==> src/rtl/spi_copy_scheduler_pkg.sv <==
// Shared types and constants for the SPI flash copy scheduler.
// Holds the state encoding, flash geometry and the default timings.
package spi_copy_scheduler_pkg;

  typedef enum logic [3:0] {
    S_IDLE,
    S_GRANT,
    S_ERASE,
    S_ERASE_W,
    S_READ,
    S_READ_W,
    S_WRITE,
    S_WRITE_W,
    S_NEXT,
    S_RELEASE,
    S_DONE,
    S_ERR
  } state_e;

  localparam int unsigned PAGE_BYTES         = 256;
  localparam int unsigned SECTOR_BYTES       = 4096;
  localparam logic [31:0] DIE_BYTES          = 32'h0200_0000;
  localparam int unsigned GUARD_CYCLES_DEF   = 16;
  localparam int unsigned TIMEOUT_CYCLES_DEF = 12_500_000;

  // Bytes left in the destination page, capped by bytes left to copy.
  function automatic logic [8:0] chunk_len(
    input logic [31:0] src,
    input logic [31:0] src_end,
    input logic [31:0] dst
  );
    logic [31:0] rem;
    logic [8:0]  room;
    rem  = src_end - src;
    room = 9'(PAGE_BYTES) - {1'b0, dst[7:0]};
    if (rem < {23'd0, room}) chunk_len = rem[8:0] + 9'd1;
    else                     chunk_len = room;
  endfunction

endpackage

==> src/rtl/spi_op_timer.sv <==
// Down-counter shared by the bus guard time and the per-op watchdog.
// expire rises on the last clock of a run window of 'limit' clocks.
module spi_op_timer (
  input  logic        clk,
  input  logic        rst_n,
  input  logic        load,
  input  logic        run,
  input  logic [31:0] limit,
  output logic        expire
);

  logic [31:0] cnt_q;
  logic [31:0] cnt_d;

  always_comb begin
    cnt_d = cnt_q;
    if (load)                         cnt_d = limit;
    else if (run && cnt_q > 32'd1)    cnt_d = cnt_q - 32'd1;
  end

  assign expire = run && (cnt_q <= 32'd1);

  always_ff @(posedge clk) begin
    if (!rst_n) cnt_q <= '0;
    else        cnt_q <= cnt_d;
  end

endmodule

==> src/rtl/spi_copy_scheduler.sv <==
// Copies a flash range page by page: grant bus, erase sectors,
// read/write chunks, optional die switch, then release the bus.
module spi_copy_scheduler
  import spi_copy_scheduler_pkg::*;
#(
  parameter int unsigned GUARD_CYCLES   = GUARD_CYCLES_DEF,
  parameter int unsigned TIMEOUT_CYCLES = TIMEOUT_CYCLES_DEF
) (
  input  logic        CLK_25M_CKMNG_MAIN_PLD,
  input  logic        PWRGD_P1V2_MAX10_AUX_PLD_R,
  input  logic        start,
  input  logic        abort,
  input  logic [31:0] src_start_addr,
  input  logic [31:0] src_end_addr,
  input  logic [31:0] dst_start_addr,
  input  logic        switch_die_need,
  output logic        busy,
  output logic        completed,
  output logic        error,
  output logic [31:0] bytes_done,
  output logic        BMC_SEL,
  output logic        PCH_SEL,
  output logic        die_sel,
  output logic        rd_req,
  output logic [31:0] rd_addr,
  output logic [8:0]  rd_len,
  input  logic        rd_done,
  output logic        er_req,
  output logic [31:0] er_addr,
  input  logic        er_done,
  output logic        wr_req,
  output logic [31:0] wr_addr,
  output logic [8:0]  wr_len,
  input  logic        wr_done
);

  localparam logic [31:0] SEC_MASK = 32'(SECTOR_BYTES - 1);
  localparam logic [31:0] DIE_MASK = DIE_BYTES - 32'd1;

  logic clk;
  logic rst_n;
  assign clk   = CLK_25M_CKMNG_MAIN_PLD;
  assign rst_n = PWRGD_P1V2_MAX10_AUX_PLD_R;

  state_e      state_q, state_d;
  logic [31:0] src_cur_q, src_end_q, dst_cur_q, bytes_q;
  logic [31:0] rd_addr_q, er_addr_q, wr_addr_q;
  logic [8:0]  len_q, rd_len_q, wr_len_q, len_now;
  logic        switch_q, busy_q, completed_q, error_q, sel_q, die_q;
  logic        rd_req_q, er_req_q, wr_req_q;
  logic        t_load, t_run, t_exp, sec_start, die_cross, abort_hit;
  logic [31:0] t_limit;

  assign len_now   = chunk_len(src_cur_q, src_end_q, dst_cur_q);
  assign sec_start = (dst_cur_q & SEC_MASK) == '0;
  assign die_cross = switch_q && ((dst_cur_q & DIE_MASK) == '0);
  assign abort_hit = abort && (state_q inside {S_GRANT, S_ERASE,
    S_ERASE_W, S_READ, S_READ_W, S_WRITE, S_WRITE_W, S_NEXT});

  // Timer runs only in timed states; every other state preloads it.
  assign t_run   = state_q inside {S_GRANT, S_RELEASE,
    S_ERASE_W, S_READ_W, S_WRITE_W};
  assign t_load  = !t_run;
  assign t_limit = (state_q inside {S_ERASE, S_READ, S_WRITE})
    ? 32'(TIMEOUT_CYCLES) : 32'(GUARD_CYCLES);

  spi_op_timer u_timer (
    .clk    (clk),
    .rst_n  (rst_n),
    .load   (t_load),
    .run    (t_run),
    .limit  (t_limit),
    .expire (t_exp)
  );

  always_comb begin
    state_d = state_q;
    unique case (state_q)
      S_IDLE:
        if (start)
          state_d = (src_end_addr < src_start_addr) ? S_ERR : S_GRANT;
      S_GRANT:   if (t_exp) state_d = sec_start ? S_ERASE : S_READ;
      S_ERASE:   state_d = S_ERASE_W;
      S_ERASE_W: if (er_done) state_d = S_READ;
                 else if (t_exp) state_d = S_ERR;
      S_READ:    state_d = S_READ_W;
      S_READ_W:  if (rd_done) state_d = S_WRITE;
                 else if (t_exp) state_d = S_ERR;
      S_WRITE:   state_d = S_WRITE_W;
      S_WRITE_W: if (wr_done) state_d = S_NEXT;
                 else if (t_exp) state_d = S_ERR;
      S_NEXT:
        if (src_cur_q > src_end_q) state_d = S_RELEASE;
        else state_d = sec_start ? S_ERASE : S_READ;
      S_RELEASE: if (t_exp) state_d = error_q ? S_IDLE : S_DONE;
      S_DONE:    state_d = S_IDLE;
      S_ERR:     state_d = S_RELEASE;
      default:   state_d = S_IDLE;
    endcase
    if (abort_hit) state_d = S_ERR;
  end

  always_ff @(posedge clk) begin
    if (!rst_n) begin
      state_q     <= S_IDLE;
      src_cur_q   <= '0;
      src_end_q   <= '0;
      dst_cur_q   <= '0;
      bytes_q     <= '0;
      len_q       <= '0;
      switch_q    <= 1'b0;
      busy_q      <= 1'b0;
      completed_q <= 1'b0;
      error_q     <= 1'b0;
      sel_q       <= 1'b0;
      die_q       <= 1'b0;
      rd_req_q    <= 1'b0;
      rd_addr_q   <= '0;
      rd_len_q    <= '0;
      er_req_q    <= 1'b0;
      er_addr_q   <= '0;
      wr_req_q    <= 1'b0;
      wr_addr_q   <= '0;
      wr_len_q    <= '0;
    end else begin
      state_q     <= state_d;
      rd_req_q    <= state_d == S_READ;
      er_req_q    <= state_d == S_ERASE;
      wr_req_q    <= state_d == S_WRITE;
      completed_q <= state_d == S_DONE;
      if (state_q == S_IDLE && start) begin
        src_cur_q <= src_start_addr;
        src_end_q <= src_end_addr;
        dst_cur_q <= dst_start_addr;
        switch_q  <= switch_die_need;
        bytes_q   <= '0;
        busy_q    <= 1'b1;
        error_q   <= 1'b0;
        die_q     <= 1'b0;
      end
      if (state_q == S_IDLE && state_d == S_GRANT) sel_q <= 1'b1;
      if (state_q == S_RELEASE && state_d != S_RELEASE) sel_q <= 1'b0;
      if (state_d == S_ERASE) er_addr_q <= dst_cur_q;
      if (state_d == S_READ) begin
        rd_addr_q <= src_cur_q;
        rd_len_q  <= len_now;
        len_q     <= len_now;
      end
      if (state_d == S_WRITE) begin
        wr_addr_q <= dst_cur_q;
        wr_len_q  <= len_q;
      end
      if (state_d == S_NEXT) begin
        src_cur_q <= src_cur_q + 32'(len_q);
        dst_cur_q <= dst_cur_q + 32'(len_q);
        bytes_q   <= bytes_q + 32'(len_q);
      end
      if (state_q == S_NEXT && die_cross &&
          state_d inside {S_ERASE, S_READ})
        die_q <= !die_q;
      if (state_d == S_ERR)  error_q <= 1'b1;
      if (state_d == S_IDLE) busy_q  <= 1'b0;
    end
  end

  assign busy       = busy_q;
  assign completed  = completed_q;
  assign error      = error_q;
  assign bytes_done = bytes_q;
  assign BMC_SEL    = sel_q;
  assign PCH_SEL    = sel_q;
  assign die_sel    = die_q;
  assign rd_req     = rd_req_q;
  assign rd_addr    = rd_addr_q;
  assign rd_len     = rd_len_q;
  assign er_req     = er_req_q;
  assign er_addr    = er_addr_q;
  assign wr_req     = wr_req_q;
  assign wr_addr    = wr_addr_q;
  assign wr_len     = wr_len_q;

endmodule

==> config.mk <==
export PLATFORM = asap7
export DESIGN_NAME = spi_copy_scheduler
export DESIGN_NICKNAME = d
export VERILOG_FILES = /design/src/rtl/spi_copy_scheduler_pkg.sv /design/src/rtl/spi_op_timer.sv /design/src/rtl/spi_copy_scheduler.sv
export SDC_FILE = /design/constraint.sdc
export NUM_CORES = 1
export LEC_CHECK = 0
export BUFFER_PORTS_ARGS = -buffer_cell BUFx2_ASAP7_75t_R
export CAP_MARGIN = 20
export CORE_UTILIZATION = 30
export CORNER = BC
export DETAILED_ROUTE_END_ITERATION = 12
export PLACE_DENSITY = 0.56
export SYNTH_ARGS = -nofsm -noshare
export SYNTH_HDL_FRONTEND = slang
export SYNTH_SLANG_ARGS = --single-unit
==> constraint.sdc <==
# times in ps, capacitances in fF
create_clock -name CLK_25M_CKMNG_MAIN_PLD -period 490 [get_ports CLK_25M_CKMNG_MAIN_PLD]
set_input_delay 73.5 -clock CLK_25M_CKMNG_MAIN_PLD [delete_from_list [all_inputs] [get_ports CLK_25M_CKMNG_MAIN_PLD]]
set_output_delay 73.5 -clock CLK_25M_CKMNG_MAIN_PLD [all_outputs]
set_load 0.5 [all_outputs]
==> results of run 1 <==
## sequential cells by signal, indices dropped and copies added, names as in the netlist
signal / count
die_sel: 1
switch_q: 1
bytes_done: 32
wr_req: 1
src_cur_q: 32
src_end_q: 32
u_timer.cnt_q: 32
error: 1
busy: 1
er_addr: 32
wr_addr: 32
dst_cur_q: 32
completed: 1
state_q: 4
BMC_SEL: 1
wr_len: 9
er_req: 1
rd_len: 9
rd_addr: 32
rd_req: 1
## worst reg2reg max path: stages, from the launching register on
cell and delay, ps:
DFFHQNx1 47, INVx1 17, AND2x2 19, FAx1 16
BUFx3 22, OR2x2 17, AO221x1 25, AO22x2 26
AO22x2 22, AO221x1 29, AOI211x1 28, AOI211x1 30
OR4x1 37, BUFx3 37, OR3x1 57, AOI21x1 9
OA21x2 18
## through the flow
stage	worst slack, ps	util	power [W]	std cells
finish	24.2	0.332	0.00613	2687
global route	9.00	0.332	0.00633	2687
CTS	28.5	0.332	0.00613	2687
detailed placement	29.8	0.322	0.00534	2653
global placement	36.9	0.322	0.00531	2653
floorplan	48.7	-	0.00491	2240
## cell type report
cell class / instances / share of cell area
Clock buffer: 24 / 0.0238
Timing Repair Buffer: 301 / 0.0775
Inverter: 339 / 0.0497
Sequential cell: 287 / 0.280
Tap cell: 278 / 0.0272
Multi-Input combinational cell: 1448 / 0.537
Clock inverter: 10 / 0.00479
## worst max-delay path by stage
stage                                to  cells after the start
after floorplan               rd_len[8]                     15
after global placement          die_sel                     16
after CTS                       die_sel                     16
final                     src_cur_q[20]                     16
after global routing      src_cur_q[20]                     16
after detailed placement        die_sel                     16
## layer usage
layer,up-vias,part of all wire,track usage
M1,8024,-,-
M2,11900,0.39,0.196
M3,1237,0.46,0.168
M4,180,0.11,0.0291
M5,0,0.037,0.0196
M6,0,0,0
M7,-,0,0
## logic make-up (layout without fill, tap and decap cells)
family          Yosys count  count (layout)  share of synthesized area
compound gates          649             649                      0.277
flops                   287             287                      0.308
simple gates            629             629                      0.215
fa+ha+maj                54              54                     0.0282
buf+inv                 505             674                      0.103
xor+xnor                116             116                     0.0685
## placed cells by master, fill, tap and decap left out, types with 5 or more instances in the layout
| cell type | n |
|---|---|
| AOI211x1 | 16 |
| NOR2x1 | 49 |
| XNOR2x2 | 95 |
| INVx1 | 339 |
| AND4x1 | 44 |
| OA21x2 | 188 |
| AO21x1 | 67 |
| AO32x1 | 70 |
| AOI21x1 | 40 |
| AND5x1 | 16 |
| BUFx6f | 9 |
| NOR3x1 | 9 |
| DFFHQNx1 | 287 |
| OR3x1 | 73 |
| XOR2x2 | 21 |
| AND3x1 | 83 |
| OAI21x1 | 19 |
| BUFx16f | 16 |
| AO22x1 | 23 |
| OR2x2 | 57 |
| AO221x1 | 21 |
| NAND3x1 | 5 |
| MAJx2 | 46 |
| OA22x2 | 6 |
| BUFx3 | 34 |
| NAND2x1 | 134 |
| FAx1 | 8 |
| INVx3 | 5 |
| AOI22x1 | 7 |
| OA211x2 | 166 |
| OR4x1 | 19 |
| AO211x2 | 8 |
| AND2x2 | 129 |
| BUFx2 | 257 |
## report_power, final
| part | switching [W] | internal (W) | leakage (nW) |
|---|---|---|---|
| sequential | 0.000253 | 0.00128 | 47.1 |
| combinational | 0.00188 | 0.00192 | 151 |
| clock | 0.000371 | 0.000429 | 7.92 |
| total | 0.00250 | 0.00363 | 206 |
==> run_results.csv, run 1 <==
group,metric,value,unit
run_status,status,"completed",
critical_path,r2r_cells,16,
run,cap_violations,0,
critical_path,r2r_setup_slack,24,ps
min_path,min_path_cells,2,
place,placed_area,290,sq um
logic_synthesis,synthFlopType,"DFFHQNx1",
drt,wl_m2,2.97,mm
critical_path,rr_startpoint,"src_cur_q[0]",
critical_path,critPathKind,"reg -> reg",
sta,tightest_slew,232,ps
final_layout,drive_above_1_share,0.445,
floorplanning,die_x,32.1,um
drt,m4WireLength,797,um
min_path,hold_path_class,"in -> reg",
sta,hold_slack,25.7,ps
floorplanning,die-area,0.00103,sq mm
sta,rsz0062_at_grt,"false",
sta,setup_viol,0,
drt,vias_per_cell,7.95,
critical_path,slowest_stage,"DFFHQNx1",
place,gp_congestion,0.573,
logic_synthesis,synth_fp_nets,2352,
power,p_leak,206,nW
critical_path,path_cells,"INVx1, AND2x2, FAx1, BUFx3, OR2x2, AO221x1, AO22x2, AO22x2, AO221x1, AOI211x1, AOI211x1, OR4x1, BUFx3, OR3x1, AOI21x1, OA21x2",
critical_path,end_kind,"flip-flop",
final_layout,syn2layout_area_growth,9.78,%
sta,skew,9.26,ps
critical_path,crit_family,"compound AO/OA/AOI/OAI gates",
logic_synthesis,netlist_top_cells_count,"339 x INVx1, 287 x DFFHQNx1, 188 x OA21x2",
logic_synthesis,yosys.cell_count.top_type,"INVx1",
final_layout,design_area,298,sq um
sta,timing.setup.tns,0,ps
place,place_hpwl,5.76,mm
drt,drtIter0Drc,559,
logic_synthesis,yosysTopAreaCell,"DFFHQNx1",
drt,m3_length,3.52,mm
logic_synthesis,synth_top_area_share,0.308,
drt,drc,0,
place,port-buffer-count,258,
clock_tree,postCtsHoldBufs,0,
drt,ant_nets,0,
final_layout,seqCellArea,83.7,sq um
logic_synthesis,synth_cell_type_count,47,
floorplanning,io_pins,259,
final_layout,fillers,4184,
global_routing,grt_pass1_wl,11.1,mm
clock_tree,post-cts-setup-buffer-count,0,
logic_synthesis,ys_seq_area_frac,0.308,
min_path,holdPathEnd,"src_end_q[0]",
logic_synthesis,syn_area,272,sq um
drt,vias,21400,
logic_synthesis,syn-instance-count,2240,
sta,finalMaxSlewViolations,0,
sta,fin_crit_sh,0.951,
critical_path,required,551,ps
critical_path,crit_start,"src_cur_q[0]",
critical_path,slowest_delay,47,ps
logic_synthesis,ys_top_cells_by_area,"DFFHQNx1 31%, OA211x2 7.1%, OA21x2 7.1%",
global_routing,grt_usage,0.0847,
drt,first_pass_iters,4,
drt,wl,7.58,mm
final_layout,nets,2508,
sta,fmax,2150,MHz
floorplanning,start_util,0.302,
drt,avgRoutedWirePerCell,2.82,um
floorplanning,core_area,900,sq um
power,vdd_drop_max,7.91,mV
sta,period_needed,466,ps
critical_path,crit_buf_inv,3,
min_path,min_from,"src_end_addr[0]",
critical_path,cp_max_fo,37,
critical_path,r2r-end,"src_cur_q[20]",
sta,hold_viol_final,0,
clock_tree,cts_resized,0,
floorplanning,rows,111,
clock_tree,clk_latency,73,ps
clock_tree,clkTransAtPathRegs,15,ps
global_routing,grt_max_degree,85,
logic_synthesis,yosys_warnings,1,
clock_tree,root_buffer,"BUFx8",
global_routing,gr-total-overflow,0,
final_layout,num_antenna_cells,0,
floorplanning,dieHeight,32.1,um
power,power_density,20500,mW/mm^2
critical_path,crit_arrival,527,ps
critical_path,startpoint_type,"flip-flop",
sta,relSlewSlack,0.275,
clock_tree,clk_path_buf_depth,3,
logic_synthesis,async_flop_share,0,
logic_synthesis,avgSynthCellArea,0.121,sq um
clock_tree,numCtsBuffers,19,
clock_tree,cts_max_level,1,
final_layout,multi_input_area,160,sq um
clock_tree,cts_tree,"done",
logic_synthesis,yosys_register_bits,287,
clock_tree,clock_sinks,287,
global_routing,grt_pass1_vias,19000,
No activity file was read; power rests on OpenSTA's default activity.
==> run 2: changes to the inputs <==
- PLACE_DENSITY: 0.56 -> 0.57
- SYNTH_HIERARCHICAL: not set -> 1
- SYNTH_MINIMUM_KEEP_SIZE: not set -> 0
- clock period: 490 -> 390 ps (I/O delays scaled with it)
==> run_results.csv, run 2 <==
group,metric,value,unit
run_status,status,"complete, but fails checks",
run_status,violations,"setup timing",
floorplanning,die-area,0.00105,sq mm
logic_synthesis,netlist_top_cells_count,"372 x INVx1, 287 x DFFHQNx1, 197 x OA211x2",
logic_synthesis,yosys_register_bits,287,
drt,vias,23900,
place,gp_congestion,0.596,
global_routing,grt_pass1_vias,21100,
critical_path,rr_startpoint,"rd_len[0]",
sta,fmax,2440,MHz
final_layout,drive_above_1_share,0.496,
drt,ant_nets,0,
place,place_hpwl,6.36,mm
run,cap_violations,0,
clock_tree,clkTransAtPathRegs,13,ps
clock_tree,clock_sinks,287,
floorplanning,core_area,919,sq um
floorplanning,io_pins,259,
final_layout,design_area,343,sq um
sta,setup_viol,93,
drt,m4WireLength,921,um
logic_synthesis,ys_seq_area_frac,0.301,
global_routing,grt_pass1_wl,12.3,mm
min_path,min_from,"src_end_addr[0]",
critical_path,crit_arrival,474,ps
place,placed_area,314,sq um
power,power_density,25000,mW/mm^2
sta,hold_viol_final,0,
critical_path,r2r_cells,16,
final_layout,final_cell_mix,"368 x INVx1, 286 x DFFHQNx1, 258 x BUFx2",
drt,vias_per_cell,7.86,
clock_tree,cts_tree,"done",
clock_tree,clk_path_buf_depth,3,
sta,postLayoutSetupSlackWorst,-20.3,ps
logic_synthesis,synth_top_area_share,0.301,
critical_path,cp_max_fo,4,
logic_synthesis,synth_cell_type_count,50,
critical_path,critPathKind,"reg -> reg",
drt,avgRoutedWirePerCell,2.90,um
final_layout,nets,2862,
logic_synthesis,ys_top_cells_by_area,"DFFHQNx1 30%, OA211x2 8.3%, INVx1 5.8%",
global_routing,gr-total-overflow,0,
clock_tree,numCtsBuffers,19,
min_path,holdPathEnd,"src_end_q[0]",
drt,m3_length,4.17,mm
sta,relSlewSlack,0.0889,
min_path,hold_path_class,"in -> reg",
sta,finalMaxSlewViolations,0,
floorplanning,dieHeight,32.5,um
drt,drtIter0Drc,528,
clock_tree,root_buffer,"BUFx8",
clock_tree,cts_max_level,1,
logic_synthesis,yosys.cell_count.top_type,"INVx1",
sta,tightest_slew,292,ps
logic_synthesis,yosys_warnings,33,
sta,skew,7.64,ps
critical_path,required,454,ps
critical_path,r2r_setup_slack,-20,ps
critical_path,startpoint_type,"flip-flop",
floorplanning,die_x,32.5,um
final_layout,syn2layout_area_growth,23.1,%
final_layout,final_common_cell,"INVx1",
floorplanning,start_util,0.303,
sta,hold_slack,13.5,ps
critical_path,r2r-end,"dst_cur_q[31]",
sta,fin_crit_sh,1.05,
critical_path,end_kind,"flip-flop",
min_path,min_path_cells,2,
logic_synthesis,syn_area,278,sq um
clock_tree,clk_latency,70,ps
final_layout,num_antenna_cells,0,
drt,first_pass_iters,5,
place,pre_cts_ws,-32.7,ps
drt,wl_m2,3.49,mm
place,port-buffer-count,258,
floorplanning,rows,112,
drt,wl,8.83,mm
logic_synthesis,synthFlopType,"DFFHQNx1",
logic_synthesis,yosysTopAreaCell,"DFFHQNx1",
sta,period_needed,410,ps
power,p_leak,257,nW
clock_tree,postCtsHoldBufs,0,
logic_synthesis,async_flop_share,0,
logic_synthesis,syn-instance-count,2315,
global_routing,grt_usage,0.0929,
drt,drc,0,
power,vdd_drop_max,7.09,mV
drt,top_layer,"M5",
logic_synthesis,avgSynthCellArea,0.120,sq um
global_routing,grt_max_degree,88,
sta,rsz0062_at_grt,"true",
run 2: worst max path at each step:
stage	startpoint	to	slack [ps]	cells after the start
final	rd_len[0]	dst_cur_q[31]	-20	16
after CTS	rd_len[0]	dst_cur_q[31]	-23	16
after global routing	rd_len[0]	dst_cur_q[31]	-31	16
after floorplan	rd_len[0]	bytes_done[31]	-36	15
after global placement	rd_len[0]	dst_cur_q[31]	-31	16
after detailed placement	rd_len[0]	dst_cur_q[31]	-33	16
run 2: layout make-up:
class / count / area [sq um]
clock inverters: 4 / 0.335
multi-input cells: 1502 / 170
well taps: 281 / 8.19
flip-flops and latches: 287 / 83.7
repair buffers: 549 / 54.7
clock buffers: 29 / 7.93
tie cells: 20 / 0.875
fillers: 4443 / 577
inverters: 373 / 16.4
run 2: worst max-delay path: stages, from the launching register on:
cell and delay, ps:
DFFHQNx1 41, NOR2x1 13, FAx1 18, INVx1 13
FAx1 20, MAJx2 27, OA221x2 24, AO211x2 18
AO21x2 20, OR5x1 32, OR4x1 38, OR3x1 29
OR3x1 24, OR3x1 27, NOR2x1 11, XNOR2x2 25
OA211x2 21
run 2: cell families (layout without fill, tap and decap cells):
kind of cell,count (synthesis),in the layout,synth area share
simple gates,625,626,0.211
flops,287,287,0.301
buf+inv,526,955,0.103
compound gates,714,714,0.296
fa+ha+maj,48,48,0.0242
other cells,1,20,0.000157
xor+xnor,114,114,0.0658
run 2: where the power goes:
part	leakage, nW	total (W)	switching (W)	internal, W
combinational	202	0.00581	0.00265	0.00316
sequential	47.0	0.00174	0.000193	0.00154
clock	8.09	0.00102	0.000441	0.000577
total	257	0.00857	0.00329	0.00528
run 2: what timing repair did:
action / in CTS / in global routing
pin swaps: 57 / 104
gates cloned: 11 / 26
endpoints found under the setup margin: 85 / 211
setup buffers: 20 / 40
gates resized for setup: 67 / 170
run 2: through the flow:
| step | power, W | util | instances | setup TNS [ps] |
|---|---|---|---|---|
| finish | 0.00857 | 0.373 | 3045 | -502 |
| global route | 0.00882 | 0.373 | 3045 | -3305 |
| CTS | 0.00790 | 0.357 | 2982 | -481 |
| detailed placement | 0.00659 | 0.341 | 2918 | -1922 |
| global placement | 0.00656 | 0.341 | 2918 | -1740 |
| floorplan | 0.00578 | - | 2334 | -2345 |
run 2: layer usage:
metal | track usage | vias to the layer above
M1 | - | 8907
M3 | 0.190 | 1558
M5 | 0.0153 | 0
M4 | 0.0266 | 197
M2 | 0.219 | 13300
M7 | 0 | -
M6 | 0 | 0
==> run 3: changes to the inputs <==
- CORE_UTILIZATION: 30 -> 27
- PLACE_DENSITY: 0.57 -> 0.54
==> run_results.csv, run 3 (synthesis gave the netlist of run 2 again) <==
group,metric,value,unit
run_status,status,"complete, but fails checks",
run_status,violations,"setup timing",
power,p_clk_frac,0.118,
clock_tree,cts_max_level,1,
place,gp_congestion,0.573,
sta,skew,11.2,ps
power,p_leak,256,nW
clock_tree,postCtsHoldBufs,0,
critical_path,crit_start,"rd_len[0]",
final_layout,syn2layout_area_growth,22.9,%
sta,rsz0062_at_grt,"true",
global_routing,gr-total-overflow,0,
run,cap_violations,0,
critical_path,r2r_setup_slack,-27,ps
min_path,hold_path_class,"in -> reg",
min_path,min_from,"dst_start_addr[8]",
clock_tree,clock_sinks,287,
sta,setup_viol,27,
clock_tree,clk_path_buf_depth,3,
place,place_hpwl,6.48,mm
critical_path,r2r-end,"bytes_done[31]",
drt,avgRoutedWirePerCell,2.88,um
power,vdd_drop_max,6.55,mV
clock_tree,numCtsBuffers,19,
drt,ant_nets,0,
critical_path,cp_max_fo,3,
clock_tree,root_buffer,"BUFx8",
sta,period_needed,417,ps
sta,hold_slack,9.40,ps
drt,vias,23300,
floorplanning,dieHeight,34.1,um
drt,vias_per_cell,7.63,
critical_path,rr_startpoint,"rd_len[0]",
sta,finalMaxSlewViolations,0,
floorplanning,start_util,0.272,
floorplanning,die-area,0.00116,sq mm
sta,hold_viol_final,0,
critical_path,required,457,ps
final_layout,nets,2860,
sta,postLayoutSetupSlackWorst,-27.2,ps
global_routing,grt-busiest-layer,"M2",
clock_tree,clk_latency,74,ps
global_routing,grt_max_degree,86,
drt,drtIter0Drc,525,
min_path,min_path_cells,3,
final_layout,final_cell_mix,"368 x INVx1, 286 x DFFHQNx1, 259 x BUFx2",
place,port-buffer-count,258,
power,comb_power_share,0.678,
sta,fin_crit_sh,1.07,
floorplanning,die_x,34.1,um
drt,first_pass_iters,4,
critical_path,end_kind,"flip-flop",
power,power_density,24900,mW/mm^2
global_routing,use_m3,0.164,
sta,tightest_slew,201,ps
global_routing,grt_pass1_wl,12.1,mm
final_layout,final_common_cell,"INVx1",
global_routing,grt_pass1_vias,20000,
final_layout,design_area,342,sq um
power,swShare,0.385,
power,p_seq_frac,0.203,
sta,relSlewSlack,0.372,
global_routing,grt_usage,0.0835,
sta,fmax,2400,MHz
power,p_int,0.00523,W
clock_tree,clkTransAtPathRegs,16,ps
min_path,holdPathEnd,"dst_cur_q[8]",
global_routing,global_route.usage.m4,0.0219,
drt,wl,8.81,mm
clock_tree,cts_tree,"done",
power,power,0.00851,W
floorplanning,rows,118,
critical_path,critPathKind,"reg -> reg",
drt,drc,0,
critical_path,crit_arrival,485,ps
final_layout,fillers,4963,
critical_path,r2r_cells,16,
place,placed_area,315,sq um
floorplanning,core_area,0.00102,sq mm
global_routing,global_route.usage.m2,0.209,
power,switchingPower,0.00328,W
floorplanning,io_pins,259,
final_layout,num_antenna_cells,0,
final_layout,drive_above_1_share,0.493,
critical_path,startpoint_type,"flip-flop",
## run 3: worst max-delay path by stage
stage          slack [ps]  cells after the start        endpoint
2_1_floorplan         -36                     15  bytes_done[31]
3_3_place_gp          -25                     16  bytes_done[31]
3_5_place_dp          -26                     16  bytes_done[31]
4_1_cts               -24                     16  bytes_done[31]
5_1_grt               -39                     16  bytes_done[31]
6_report              -27                     16  bytes_done[31]
## run 3: metal layers
layer  wire length, um  share of wire
M2                3760           0.43
M3                4120           0.47
M4                 745          0.085
M5                 179          0.020
M6                   0              0
M7                   0              0
## run 3: power groups by stage
stage | Clock (W) | Combinational (W) | Sequential [W]
after detailed placement | 0 | 0.00485 | 0.00177
after CTS | 0.00102 | 0.00509 | 0.00173
after floorplan | 0 | 0.00402 | 0.00176
after global placement | 0 | 0.00485 | 0.00177
final | 0.00101 | 0.00577 | 0.00173
after global routing | 0.00105 | 0.00599 | 0.00174
## run 3: critical path, cell delays in order, from the launching register on
cell      delay, ps
DFFHQNx1         44
BUFx3            18
OR2x2            18
FAx1             28
FAx1             22
MAJx2            25
MAJx2            22
AOI211x1         15
OAI22x1          12
AO221x2          30
OR4x1            33
OR4x1            31
OR4x1            27
OR4x1            29
OR3x1            26
AND3x1           14
OA21x2           16
## run 3: area by class of cell
class	instances	area (sq um)	area share
Timing Repair Buffer	547	54.2	0.159
Tie cell	20	0.875	0.00256
Clock buffer	28	7.49	0.0219
Sequential cell	287	83.7	0.245
Inverter	373	16.4	0.0481
Clock inverter	6	0.831	0.00243
Multi-Input combinational cell	1502	170	0.497
Tap cell	296	8.63	0.0252
## run 3: stage by stage
step                instances  setup TNS (ps)  setup WS, ps  utilization
detailed placement       2946           -1092         -26.5        0.309
floorplan                2334           -2345         -36.2            -
global placement         2946            -846         -24.8        0.309
finish                   3059            -206         -27.2        0.335
global route             3059           -1785         -39.0        0.335
CTS                      3002            -245         -24.2        0.321
## run 3: repair_timing
item                                    4_1_cts  5_1_grt
gates cloned                                  7       28
setup buffers                                15       32
pin swaps                                    37      117
gates resized for setup                      39      183
endpoints found under the setup margin      120      209
